==> config.mk <==
export PLATFORM = asap7
export DESIGN_NAME = johnson_phase_dec
export DESIGN_NICKNAME = d
export VERILOG_FILES = /design/src/rtl/johnson_phase_dec.sv
export SDC_FILE = /design/constraint.sdc
export NUM_CORES = 1
export LEC_CHECK = 0
export BUFFER_PORTS_ARGS = -buffer_cell BUFx4_ASAP7_75t_R
export CORE_UTILIZATION = 29
export CORNER = BC
export DETAILED_ROUTE_END_ITERATION = 10
export PLACE_DENSITY_LB_ADDON = 0.12
export SETUP_SLACK_MARGIN = 5.0
export SYNTH_ARGS = -nofsm -noshare
export SYNTH_HDL_FRONTEND = slang
export SYNTH_SLANG_ARGS = --single-unit
export TNS_END_PERCENT = 10
==> constraint.sdc <==
# times in ps, capacitances in fF
create_clock -name clk -period 820 [get_ports clk]
set_clock_uncertainty 15 [all_clocks]
set_input_delay 123 -clock clk [delete_from_list [all_inputs] [get_ports clk]]
set_output_delay 123 -clock clk [all_outputs]
set_load 1 [all_outputs]
==> src/rtl/johnson_phase_dec.sv <==
// Johnson code phase decoder: registered one-hot/binary phase,
// succession checking, lock FSM and saturating error statistics.
module johnson_phase_dec #(
  parameter int WIDTH    = 8,
  parameter int LOCK_CNT = 4,
  parameter int CNT_W    = 8
) (
  input  logic                          clk,
  input  logic                          rst,
  input  logic [WIDTH-1:0]              ctr_in,
  input  logic                          in_vld,
  input  logic                          clr_err,
  output logic [2*WIDTH-1:0]            phase,
  output logic [$clog2(2*WIDTH)-1:0]    phase_idx,
  output logic                          phase_vld,
  output logic                          wrap,
  output logic                          locked,
  output logic                          err,
  output logic                          err_sticky,
  output logic [CNT_W-1:0]              err_cnt
);

  localparam int IW = $clog2(2*WIDTH);
  localparam int GW = $clog2(LOCK_CNT+1);

  localparam logic [1:0] SEARCH = 2'd0;
  localparam logic [1:0] ACQ    = 2'd1;
  localparam logic [1:0] LOCKED = 2'd2;

  logic [1:0]         state;
  logic [GW-1:0]      gcnt;
  logic [IW-1:0]      prev_idx;
  logic               prev_vld;

  int                 ones;
  logic               legal;
  logic [IW-1:0]      idx_c;
  logic [IW-1:0]      nxt;
  logic               same;
  logic               good;
  logic               bad;
  logic               err_c;
  logic [2*WIDTH-1:0] onehot;

  // Count ones and check that the code has a single 0/1 boundary.
  always_comb begin
    ones  = 0;
    legal = 1'b1;
    for (int i = 0; i < WIDTH; i++)
      if (ctr_in[i]) ones++;
    for (int i = 0; i < WIDTH-1; i++)
      if (ctr_in[0] ? (!ctr_in[i] && ctr_in[i+1])
                    : (ctr_in[i] && !ctr_in[i+1]))
        legal = 1'b0;
  end

  assign idx_c  = ctr_in[0] ? IW'(2*WIDTH - ones) : IW'(ones);
  assign nxt    = (prev_idx == IW'(2*WIDTH-1)) ? '0 : prev_idx + 1'b1;
  assign same   = prev_vld && (idx_c == prev_idx);
  assign good   = prev_vld && (idx_c == nxt);
  assign bad    = prev_vld && !same && !good;
  assign err_c  = in_vld && (!legal || bad);
  assign onehot = {{(2*WIDTH-1){1'b0}}, 1'b1} << idx_c;
  assign locked = (state == LOCKED);

  // Lock state machine: acquire LOCK_CNT good steps, drop on any error.
  always_ff @(posedge clk or posedge rst) begin
    if (rst) begin
      state <= SEARCH;
      gcnt  <= '0;
    end else if (in_vld) begin
      if (err_c) begin
        state <= SEARCH;
        gcnt  <= '0;
      end else begin
        case (state)
          SEARCH: begin
            state <= ACQ;
            gcnt  <= '0;
          end
          ACQ: begin
            if (good) begin
              if (gcnt == GW'(LOCK_CNT-1)) state <= LOCKED;
              else gcnt <= gcnt + 1'b1;
            end
          end
          LOCKED: state <= LOCKED;
          default: begin
            state <= SEARCH;
            gcnt  <= '0;
          end
        endcase
      end
    end
  end

  // Registered phase outputs and previous-index tracking.
  always_ff @(posedge clk or posedge rst) begin
    if (rst) begin
      phase     <= '0;
      phase_idx <= '0;
      phase_vld <= 1'b0;
      wrap      <= 1'b0;
      err       <= 1'b0;
      prev_idx  <= '0;
      prev_vld  <= 1'b0;
    end else begin
      wrap <= 1'b0;
      err  <= err_c;
      if (!in_vld) begin
        phase     <= '0;
        phase_vld <= 1'b0;
      end else if (!legal) begin
        phase     <= '0;
        phase_vld <= 1'b0;
        prev_vld  <= 1'b0;
      end else begin
        phase     <= onehot;
        phase_idx <= idx_c;
        phase_vld <= 1'b1;
        prev_idx  <= idx_c;
        prev_vld  <= 1'b1;
        wrap      <= good && (idx_c == '0);
      end
    end
  end

  // Error statistics; a clear coinciding with an error keeps that error.
  always_ff @(posedge clk or posedge rst) begin
    if (rst) begin
      err_sticky <= 1'b0;
      err_cnt    <= '0;
    end else if (clr_err) begin
      err_sticky <= err_c;
      err_cnt    <= err_c ? CNT_W'(1) : '0;
    end else if (err_c) begin
      err_sticky <= 1'b1;
      if (err_cnt != '1) err_cnt <= err_cnt + 1'b1;
    end
  end

endmodule

# Word-level counts from Yosys, hierarchy flattened
# Cells that the tools add are included.
# W data, S select, Z words.
# totals
word_cells	117
output_inout_bits	33
register_bits	38
# op_classes
n_reduce_logical	40
n_shift	1
eq_ne	11
n_mux	44
addsub	11
# ops
operator	count
$mux W4	9
$mux W16	2
$add A4 B2 Y4 const B	6
$mux W8	3
$mux W1	22
$logic_and A1 B1 Y1	20
$shl A1 B4 Y16 const A	1
$logic_not A1 Y1	11
$mux W3	3
$ne A3 B3 Y1 const B	3
$add A8 B1 Y8 const B	1
$eq A4 B4 Y1	2
$ne A8 B8 Y1 const B	1
$mux W2	3
$pmux W2 S3	1
$pmux W3 S2	1
$add A4 B1 Y4 const B	1
$eq A4 B4 Y1 const B	1
$logic_not A4 Y1	1
$reduce_and A2 Y1	2
$reduce_and A4 Y1	1
$reduce_bool A2 Y1	2
$sub A1 B4 Y4 const A	1
$add A3 B1 Y3 const B	1
other kinds (8)	8

# Logic depth before layout (Yosys ltp)
# Gate-level depths: netlist of run 1.
# logic_depth
ltp_word	26
ltp_mapped	20

# Worst setup path after synthesis of run 1
# No wires, ideal clock.
# synth_path
kind	input to register
startpoint	input port ctr_in[0]
endpoint	register gcnt[2]
required_ps	790.4
arrival_time_ps	554.0
path_stages	20
slack_ps	236.3
path_cell_list	BUFx3 -> BUFx2 -> BUFx2 -> XNOR2x2 -> XNOR2x2 -> FAx1 -> INVx1 -> FAx1 -> BUFx2 -> XNOR2x2 -> OR3x1 -> AO21x1 -> OA21x2 -> XNOR2x2 -> AO221x1 -> AND4x2 -> OA21x2 -> BUFx6f -> OA211x2 -> OA21x2
# synth_via
elab_chain_len	26
elab_cells_between_ends	50
classes_between	add/sub (8); eq/ne (5); mux (24); reduce/logical (13)
# synth_lines
element	line_no	source
start: declaration	10	input logic [WIDTH-1:0] ctr_in,
$mux W1	50	if (ctr_in[i]) ones++;
$add A1 B1 Y2	50	
$mux W4	50	
$add A4 B2 Y4	50	
$mux W4	50	
$add A4 B2 Y4	50	
$mux W4	50	
$add A4 B2 Y4	50	
(+9 left out)	--	
$eq A4 B4 Y1	59	assign same = prev_vld && (idx_c == prev_idx);
$logic_and A1 B1 Y1	59	
$logic_not A1 Y1	61	assign bad = prev_vld && !same && !good;
$logic_and A1 B1 Y1 (2 in a row)	61	
$logic_or A1 B1 Y1	62	assign err_c = in_vld && (!legal || bad);
$logic_and A1 B1 Y1	62	
$ne A3 B3 Y1 (no line) or $ne A2 B1 Y1 (tied branches)	--	
$reduce_and A4 Y1 (no line)	--	
end signal: assignment	84	else gcnt <= gcnt + 1'b1;
end: declaration	31	logic [GW-1:0] gcnt;
# Several ways; a longest one is shown, not always the timed one.
# A chain may end at the register's enable or synchronous reset.

# Worst setup path after layout of run 1
# Ends and elaborated chain as after synthesis.

==> results.cfg, run 1 <==
[global_routing]
grt_max_degree = 39
grt_pass1_wl_um = 1178
grt_overflow = 0
grt_pass1_vias = 2448
grt_usage = 0.05126

[cts]
hold_buffers = 0
cts_tree = built
clk_latency_ps = 42
numClockSinks = 38
cts_setup_buffers = 0
cts_repair_resize_count = 0
clk_pin_slew_ps = 17
root_buffer = BUFx4
cts_max_level = 2
cts_buffer_depth = 2
numCtsBuffers = 5

[min_path]
worstHoldPathType = register to register

[detailed_routing]
ant_nets = 0
drt-pass1-iter-count = 3
drcViolationCount = 0
routed_wirelength_um = 700
drtIter0Drc = 68
vias_per_cell = 5.948
vias = 2510
wire_per_inst_um = 1.659

[yosys]
synth_top_flop_cell = DFFASRHQNx1
syn_inst = 266
synth_top_cell_area_share = 0.4000
synthDistinctLibCells = 40
async_flop_share = 1.000
syn_avg_cell_area_um2 = 0.1354
ys_top_cells_by_count = INVx1 (51), DFFASRHQNx1 (38), AND2x2 (16)
yosysMostFrequentCell = INVx1
ys_seq_area_frac = 0.4000
netlist_top_cells_area = DFFASRHQNx1 (40%), INVx1 (6.2%), XNOR2x2 (5.8%)
yosys_warnings = 1
yosysTopAreaCell = DFFASRHQNx1
synth_seq_cells = 38
synth_area_um2 = 36.01

[finish]
fillers = 638
multi_input_area_um2 = 17.96
stdcell_area_um2 = 44.22
fin_nets = 355
layout-drive-gt1-share = 0.3363
antenna_cells = 0
ff_latch_area_um2 = 14.41
area_delta_synth_final_pct = 22.79

[setup_path]
end_kind = register
path_class = input port to register
arrival_ps = 606
cp.required_ps = 834
cp_slowest_cell = FAx1
path_common_cell = OA21x2
crit_path_cell_trace = BUFx4 > XNOR2x2 > XNOR2x2 > FAx1 > INVx1 > FAx1 > BUFx3 > INVx1 > NAND2x1 > AO21x1 > OA21x2 > XNOR2x2 > AO221x1 > AND4x2 > OA21x2 > OA21x2 > OA21x2
slowest_delay_ps = 84
cp_top_family = compound AO/OA/AOI/OAI gates
critPathBufInv = 4
cp_max_fo = 25
startpoint_type = input port

[pwr]
power.share.clock = 0.237
switching_share = 0.3820
p_sw_uw = 84.74
p_comb_frac = 0.491
p_seq_frac = 0.272
ir_drop_mv = 1.479
p_per_area_mw_per_mm2 = 5016
power.leakage_uw = 0.02263
internal-power_uw = 137.0

[sta]
max_freq_mhz = 1688
finalCriticalPeriod_ps = 592.3
slew_headroom = 0.2702
tightest_slew_ps = 233.5
finalHoldViolCount = 0
rsz0062_at_grt = no
setup_viol = 0
min_period_over_period = 0.7223
finalSetupTns_ps = 0
final_max_slew_viol_count = 0

[die]
core-area_um2 = 119.6
start_util = 0.3012
rows = 40
ioPinCount = 45
fp.dieH_um = 13.14
die_w_um = 13.14
dieArea_um2 = 172.7

[flow_run]
max_cap_viol_count = 0

[placed_design]
place_hpwl_um = 522.8
finalWeightedCongestion = 0.4935
placed_cell_area_um2 = 43.23
io_buffers = 44

[run_status]
status = finished clean
-- flip-flops by register name (all words and copies together) (netlist names) --
name        flops
prev_idx        4
gcnt            3
phase_vld       1
err_cnt         8
err             1
phase          16
err_sticky      1
prev_vld        1
wrap            1
state           2
-- path summary, 6_finish.rpt --
kind | cells past startpoint | end | start | slack (ps)
worst max register to register | 8 | gcnt[2] | prev_idx[2] | 533
min in group asynchronous | 2 | err_cnt[1] | rst | 132
worst min-delay path | 2 | gcnt[2] | gcnt[2] | 31
worst min register to register | 2 | gcnt[2] | gcnt[2] | 31
worst max-delay path | 17 | gcnt[2] | ctr_in[0] | 228
max in group asynchronous | 2 | phase[8] | rst | 627
-- through the flow --
step | cells | worst slack (ps) | util | total power, uW | hold slack, ps
floorplan | 303 | 236.3 | - | 152.3 | 28.58
global placement | 414 | 194.2 | 0.3616 | 170.4 | 30.05
detailed placement | 414 | 183.8 | 0.3616 | 171.0 | 29.68
CTS | 422 | 228.1 | 0.3699 | 223.9 | 31.20
global route | 422 | 214.1 | 0.3699 | 230.8 | 34.45
finish | 422 | 227.7 | 0.3699 | 221.8 | 31.19
-- cell usage in the layout, fill, tap and decap left out, drive strengths merged, types with 6 or more instances in the layout --
| cell | count |
|---|---|
| BUF | 53 |
| INV | 52 |
| DFFASRHQN | 38 |
| TIEHI | 38 |
| AND2 | 16 |
| AND3 | 15 |
| AO21 | 14 |
| AND4 | 14 |
| XNOR2 | 13 |
| OR3 | 12 |
| OAI21 | 10 |
| NOR2 | 8 |
| OA21 | 8 |
| OA211 | 8 |
| NAND2 | 6 |
-- per-layer routing --
metal | up-vias | wire length [um] | global-route usage
M7 | - | 0 | 0
M6 | 0 | 0 | 0
M5 | 0 | 22 | 0.01701
M4 | 24 | 41 | 0.01718
M3 | 95 | 322 | 0.09415
M2 | 1393 | 313 | 0.1235
M1 | 998 | - | -
-- cells by family (layout without fill, tap and decap cells) --
logic type / Yosys count / after routing / synth area share
AO/OA/AOI/OAI: 56 / 56 / 0.1830
XOR/XNOR: 17 / 17 / 0.07571
adder cells (fa/ha/maj): 3 / 3 / 0.01498
buffers and inverters: 66 / 105 / 0.1000
flip-flops: 38 / 38 / 0.4000
other: 1 / 38 / 0.001215
AND/OR/NAND/NOR: 85 / 85 / 0.2251
-- power groups by stage --
stage / Combinational [uW] / Sequential, uW / Clock (uW)
finish: 109 / 60.4 / 52.6
global route: 114 / 60.9 / 56.0
CTS: 110 / 60.3 / 54.0
detailed placement: 110 / 61.5 / 0
global placement: 109 / 61.5 / 0
floorplan: 92.3 / 60.1 / 0
-- cell type report --
class	instances	area share
Sequential cell	38	0.3257
Multi-Input combinational cell	161	0.4062
Tap cell	80	0.05275
Timing Repair Buffer	45	0.1035
Inverter	52	0.05176
Clock buffer	8	0.02242
Tie cell	38	0.03759
-- worst min-delay path: cells and delay by family, from the launching register on --
| family | cells | cell delay [ps] |
|---|---|---|
| buffers and inverters | 1 | 8 |
| flip-flops | 1 | 40 |
| AO/OA/AOI/OAI | 1 | 12 |
No activity file was read; power rests on OpenSTA's default activity.
==> run 2: changes to the inputs <==
==> constraint.sdc (replaced) <==
# times in ps, capacitances in fF
create_clock -name clk -period 499 [get_ports clk]
set_clock_uncertainty 15 [all_clocks]
set_input_delay 74.85 -clock clk [delete_from_list [all_inputs] [get_ports clk]]
set_output_delay 74.85 -clock clk [all_outputs]
set_load 1 [all_outputs]
==> run 2 against run 1 <==
Effect of this change:
- routed wire length fell by 2.1%
- clock power rose by 67%
- utilization rose by 0.57 points
- register-to-register slack got worse by 310 ps
- sequential cell count did not move
- hold slack got worse by 2.1 ps
- highest routed layer unchanged
==> results.cfg, run 2 (synthesis gave the netlist of run 1 again) <==
[global_routing]
grt_overflow = 0
grt_pass1_vias = 2342
grt_usage = 0.05056
grt_pass1_wl_um = 1158
grt_max_degree = 39

[cts]
cts_buffer_depth = 2
cts_setup_buffers = 0
clk_pin_slew_ps = 17
cts_tree = built
root_buffer = BUFx4
numCtsBuffers = 5
cts_max_level = 2
clk_latency_ps = 42
numClockSinks = 38
hold_buffers = 0
cts_repair_resize_count = 0

[finish]
fillers = 630
largest_reg_flops = 16
reg.largest.list = phase (16), err_cnt (8), prev_idx (4)
fin_util = 0.3756
layout-drive-gt1-share = 0.3496
antenna_cells = 0
stdcell_area_um2 = 44.91
layout_common_cells = INVx1 (51), BUFx4 (49), DFFASRHQNx1 (38), TIEHIx1 (38), AND2x2 (16)
fin_nets = 363
layout_commonest_cell = INVx1
top_register = phase
area_delta_synth_final_pct = 24.69

[pwr]
p_seq_frac = 0.267
p_per_area_mw_per_mm2 = 8239
ir_drop_mv = 3.399
internal-power_uw = 230.8
switching_share = 0.3760
p_sw_uw = 139.1
power.share.clock = 0.237
power.leakage_uw = 0.02322
p_comb_frac = 0.496

[die]
die_w_um = 13.14
start_util = 0.3012
ioPinCount = 45
rows = 40
core-area_um2 = 119.6
fp.dieH_um = 13.14
dieArea_um2 = 172.7

[detailed_routing]
ant_nets = 0
wire_per_inst_um = 1.597
drtIter0Drc = 35
routed_wirelength_um = 685
vias_per_cell = 5.883
drcViolationCount = 0
vias = 2524
drt-pass1-iter-count = 3
m4_length_um = 42
wl_m3_um = 319
wl_m2_um = 303
maxUsedRoutingLayer = M5

[sta]
tightest_slew_ps = 230.6
setup_viol = 0
min_period_over_period = 0.8881
slew_headroom = 0.2792
final_max_slew_viol_count = 0
max_freq_mhz = 2257
finalHoldViolCount = 0
finalCriticalPeriod_ps = 443.2
rsz0062_at_grt = no

[setup_path]
end_kind = register
path_class = input port to register
cp.required_ps = 512
arrival_ps = 456
startpoint_type = input port
cp_max_fo = 20

[placed_design]
finalWeightedCongestion = 0.5014
place_hpwl_um = 519.2
io_buffers = 44
placed_cell_area_um2 = 43.93

[flow_run]
max_cap_viol_count = 0

[run_status]
status = finished clean

[min_path]
worstHoldPathType = input port to register
==> run 2: final timing paths <==
| kind | startpoint | endpoint | slack, ps | cells past startpoint |
|---|---|---|---|---|
| max in group asynchronous | rst | gcnt[1] | 355 | 2 |
| min | clr_err | err_cnt[7] | 29 | 2 |
| max reg2reg | prev_idx[1] | gcnt[2] | 223 | 8 |
| min reg2reg | gcnt[2] | gcnt[2] | 31 | 2 |
| max | ctr_in[2] | err_cnt[5] | 56 | 17 |
| min in group asynchronous | rst | err | 83 | 2 |
==> run 2: power by group through the flow <==
stage | combinational [uW] | sequential [uW] | clock, uW
detailed placement | 185 | 101 | 0
floorplan | 154 | 98.6 | 0
global route | 193 | 99.8 | 93.6
finish | 183 | 98.7 | 87.9
global placement | 184 | 101 | 0
CTS | 185 | 98.7 | 89.8
==> run 2: worst max-delay path: stages <==
cell	delay (ps)
BUFx4	17
XOR2x2	24
XNOR2x2	26
FAx1	37
INVx1	14
FAx1	38
INVx1	17
NAND2x1	18
AO21x1	15
OA21x2	21
XNOR2x2	26
AO221x1	22
AND4x2	14
OA21x2	35
BUFx3	25
OAI21x1	9
AND3x1	18
==> run 2: area by class of cell <==
cell class	instances	area [um^2]	share of cell area
Timing Repair Buffer	53	5.278	0.1175
Tie cell	38	1.662	0.03701
Inverter	52	2.289	0.05097
Tap cell	80	2.333	0.05195
Clock buffer	7	0.9769	0.02175
Sequential cell	38	14.41	0.3208
Multi-Input combinational cell	161	17.96	0.4000
==> run 2: metal layers <==
metal / vias up / track usage
M1: 1013 / -
M2: 1399 / 0.1212
M3: 92 / 0.09432
M4: 20 / 0.01446
M5: 0 / 0.01794
M6: 0 / 0
M7: - / 0
==> run 2: through the flow <==
| step | hold WS (ps) | cells | total power (uW) | setup slack, ps | TNS (ps) |
|---|---|---|---|---|---|
| after floorplan | 28.58 | 303 | 252.7 | -3.797 | -9.956 |
| after global placement | 30.82 | 422 | 285.0 | 18.09 | 0 |
| after detailed placement | 31.17 | 422 | 285.6 | 11.27 | 0 |
| after CTS | 27.83 | 429 | 373.7 | 55.55 | 0 |
| after global routing | 26.37 | 429 | 386.7 | 44.38 | 0 |
| final | 29.06 | 429 | 370.0 | 55.84 | 0 |
==> run 3: changes to the inputs <==
--- a/config.mk
+++ b/config.mk
@@ -6,6 +6,7 @@
 export NUM_CORES = 1
 export LEC_CHECK = 0
 export BUFFER_PORTS_ARGS = -buffer_cell BUFx4_ASAP7_75t_R
+export CORE_ASPECT_RATIO = 1.4
 export CORE_UTILIZATION = 29
 export CORNER = BC
 export DETAILED_ROUTE_END_ITERATION = 10
==> run 3 against run 2 <==
Effect of this change:
- sequential share of layout area fell by 0.21 points
- critical path depth unchanged
- hold slack improved by 0.16 ps
- register-to-register slack got worse by 4 ps
- critical path type unchanged
- first-iteration DRC count increased by 26%
- routed wire length up 2.3%
- largest power group unchanged
- global-route usage grew 0.15 points
- largest cell class unchanged
- worst setup slack worse by 7.7 ps
- sequential cell count is the same
- combinational power hardly changed
==> results.cfg, run 3 (synthesis gave the netlist of run 1 again) <==
[die]
fp.dieH_um = 15.19
start_util = 0.2975
rows = 48
die_w_um = 11.42
dieArea_um2 = 173.4
core-area_um2 = 121.1
ioPinCount = 45

[cts]
clk_latency_ps = 42
cts_max_level = 2
numClockSinks = 38
numCtsBuffers = 5
root_buffer = BUFx4
cts_buffer_depth = 2
clk_pin_slew_ps = 17
cts_setup_buffers = 0
cts_repair_resize_count = 0
cts_tree = built
hold_buffers = 0

[sta]
final.setup.worst_slack_ps = 48.14
finalHoldViolCount = 0
min_period_over_period = 0.9035
setup_viol = 0
rsz0062_at_grt = no
whs_ps = 29.21
max_freq_mhz = 2218
finalCriticalPeriod_ps = 450.9
tightest_slew_ps = 226.9
slew_headroom = 0.2909
final_max_slew_viol_count = 0

[setup_path]
r2r-end = err_cnt[0]
r2r_slack_ps = 219
path_class = input port to register
arrival_ps = 474
ff2ff_path_depth = 9
cp.required_ps = 522
end_kind = register
cp_max_fo = 15
startpoint_type = input port
rr_startpoint = prev_idx[1]

[placed_design]
io_buffers = 44
dp_cells = 437
dp_worst_setup_slack_ps = 6.941
finalWeightedCongestion = 0.5157
place_hpwl_um = 535.3

[finish]
layoutNonFillerInstCount = 445
layout-drive-gt1-share = 0.3496
fin_nets = 362
layout_commonest_cell = INVx1
antenna_cells = 0
reg.largest.list = phase (16), err_cnt (8), prev_idx (4)
largest_reg_flops = 16
top_register = phase
area_delta_synth_final_pct = 25.50
layout_common_cells = INVx1 (51), BUFx4 (49), DFFASRHQNx1 (38), TIEHIx1 (38), AND2x2 (16)

[detailed_routing]
ant_nets = 0
m4_length_um = 37
drtIter0Drc = 44
routed_wirelength_um = 701
vias_per_cell = 5.643
drt-pass1-iter-count = 4
wl_m2_um = 271
wl_m3_um = 372
drcViolationCount = 0
wire_per_inst_um = 1.575
vias = 2511

[run_status]
status = finished clean

[min_path]
worstHoldPathType = input port to register
min_to = err_cnt[7]
holdPathStages = 2
hold_path_startpoint = clr_err

[pwr]
p_per_area_mw_per_mm2 = 7863
ir_drop_mv = 1.837
power.leakage_uw = 0.02302

[flow_run]
max_cap_viol_count = 0

[global_routing]
grt_max_degree = 39
grt_pass1_vias = 2366
grt_pass1_wl_um = 1169
grt_overflow = 0
grt_usage = 0.05203
==> run 3: power breakdown <==
group	total [uW]	internal, uW	switching [uW]
Combinational	181	93.2	88.2
Clock	74.9	35.1	39.8
Sequential	99.1	85.5	13.6
Total	355	214	142
==> run 3: layout make-up <==
| class | instances | area [um^2] |
|---|---|---|
| Timing Repair Buffer | 52 | 5.249 |
| Tie cell | 38 | 1.662 |
| Multi-Input combinational cell | 161 | 17.96 |
| Clock inverter | 2 | 0.1458 |
| Fill cell | 628 | 75.87 |
| Sequential cell | 38 | 14.41 |
| Inverter | 52 | 2.289 |
| Clock buffer | 6 | 0.6853 |
| Tap cell | 96 | 2.799 |
==> run 3: per-layer routing <==
metal,GRT usage,part of all wire,vias to the layer above
M4,0.01384,0.053,22
M5,0.02017,0.029,0
M6,0,0,0
M3,0.1097,0.53,96
M1,-,-,1012
M7,0,0,-
M2,0.1086,0.39,1381
==> run 3: worst max path at each step <==
stage | start | end | slack [ps] | depth (start not counted)
2_1_floorplan | ctr_in[0] | gcnt[2] | -4 | 20
3_3_place_gp | ctr_in[2] | err_cnt[3] | 16 | 17
3_5_place_dp | ctr_in[2] | err_cnt[0] | 7 | 17
4_1_cts | ctr_in[2] | err_cnt[0] | 52 | 17
5_1_grt | ctr_in[2] | err_cnt[1] | 38 | 17
6_report | ctr_in[2] | err_cnt[0] | 48 | 17
==> run 3: worst max-delay path, stage by stage <==
cell,delay [ps]
BUFx4,17
XOR2x2,24
XNOR2x2,26
FAx1,38
INVx1,14
FAx1,40
INVx1,22
NAND2x1,20
AO21x1,16
OA21x2,21
XNOR2x2,22
AO221x1,21
AND4x2,25
OA21x2,32
BUFx6f,22
OAI21x1,6
OA211x2,27
==> run 3: per-stage QoR <==
step                      total power (uW)  TNS (ps)  utilization  cell area, um^2
after global placement               283.7         0       0.3665            44.37
after detailed placement             283.7         0       0.3665            44.37
after CTS                            359.2         0       0.3733            45.20
final                                355.4         0       0.3733            45.20
after global routing                 371.7         0       0.3733            45.20
after floorplan                      252.7    -9.956            -            38.20
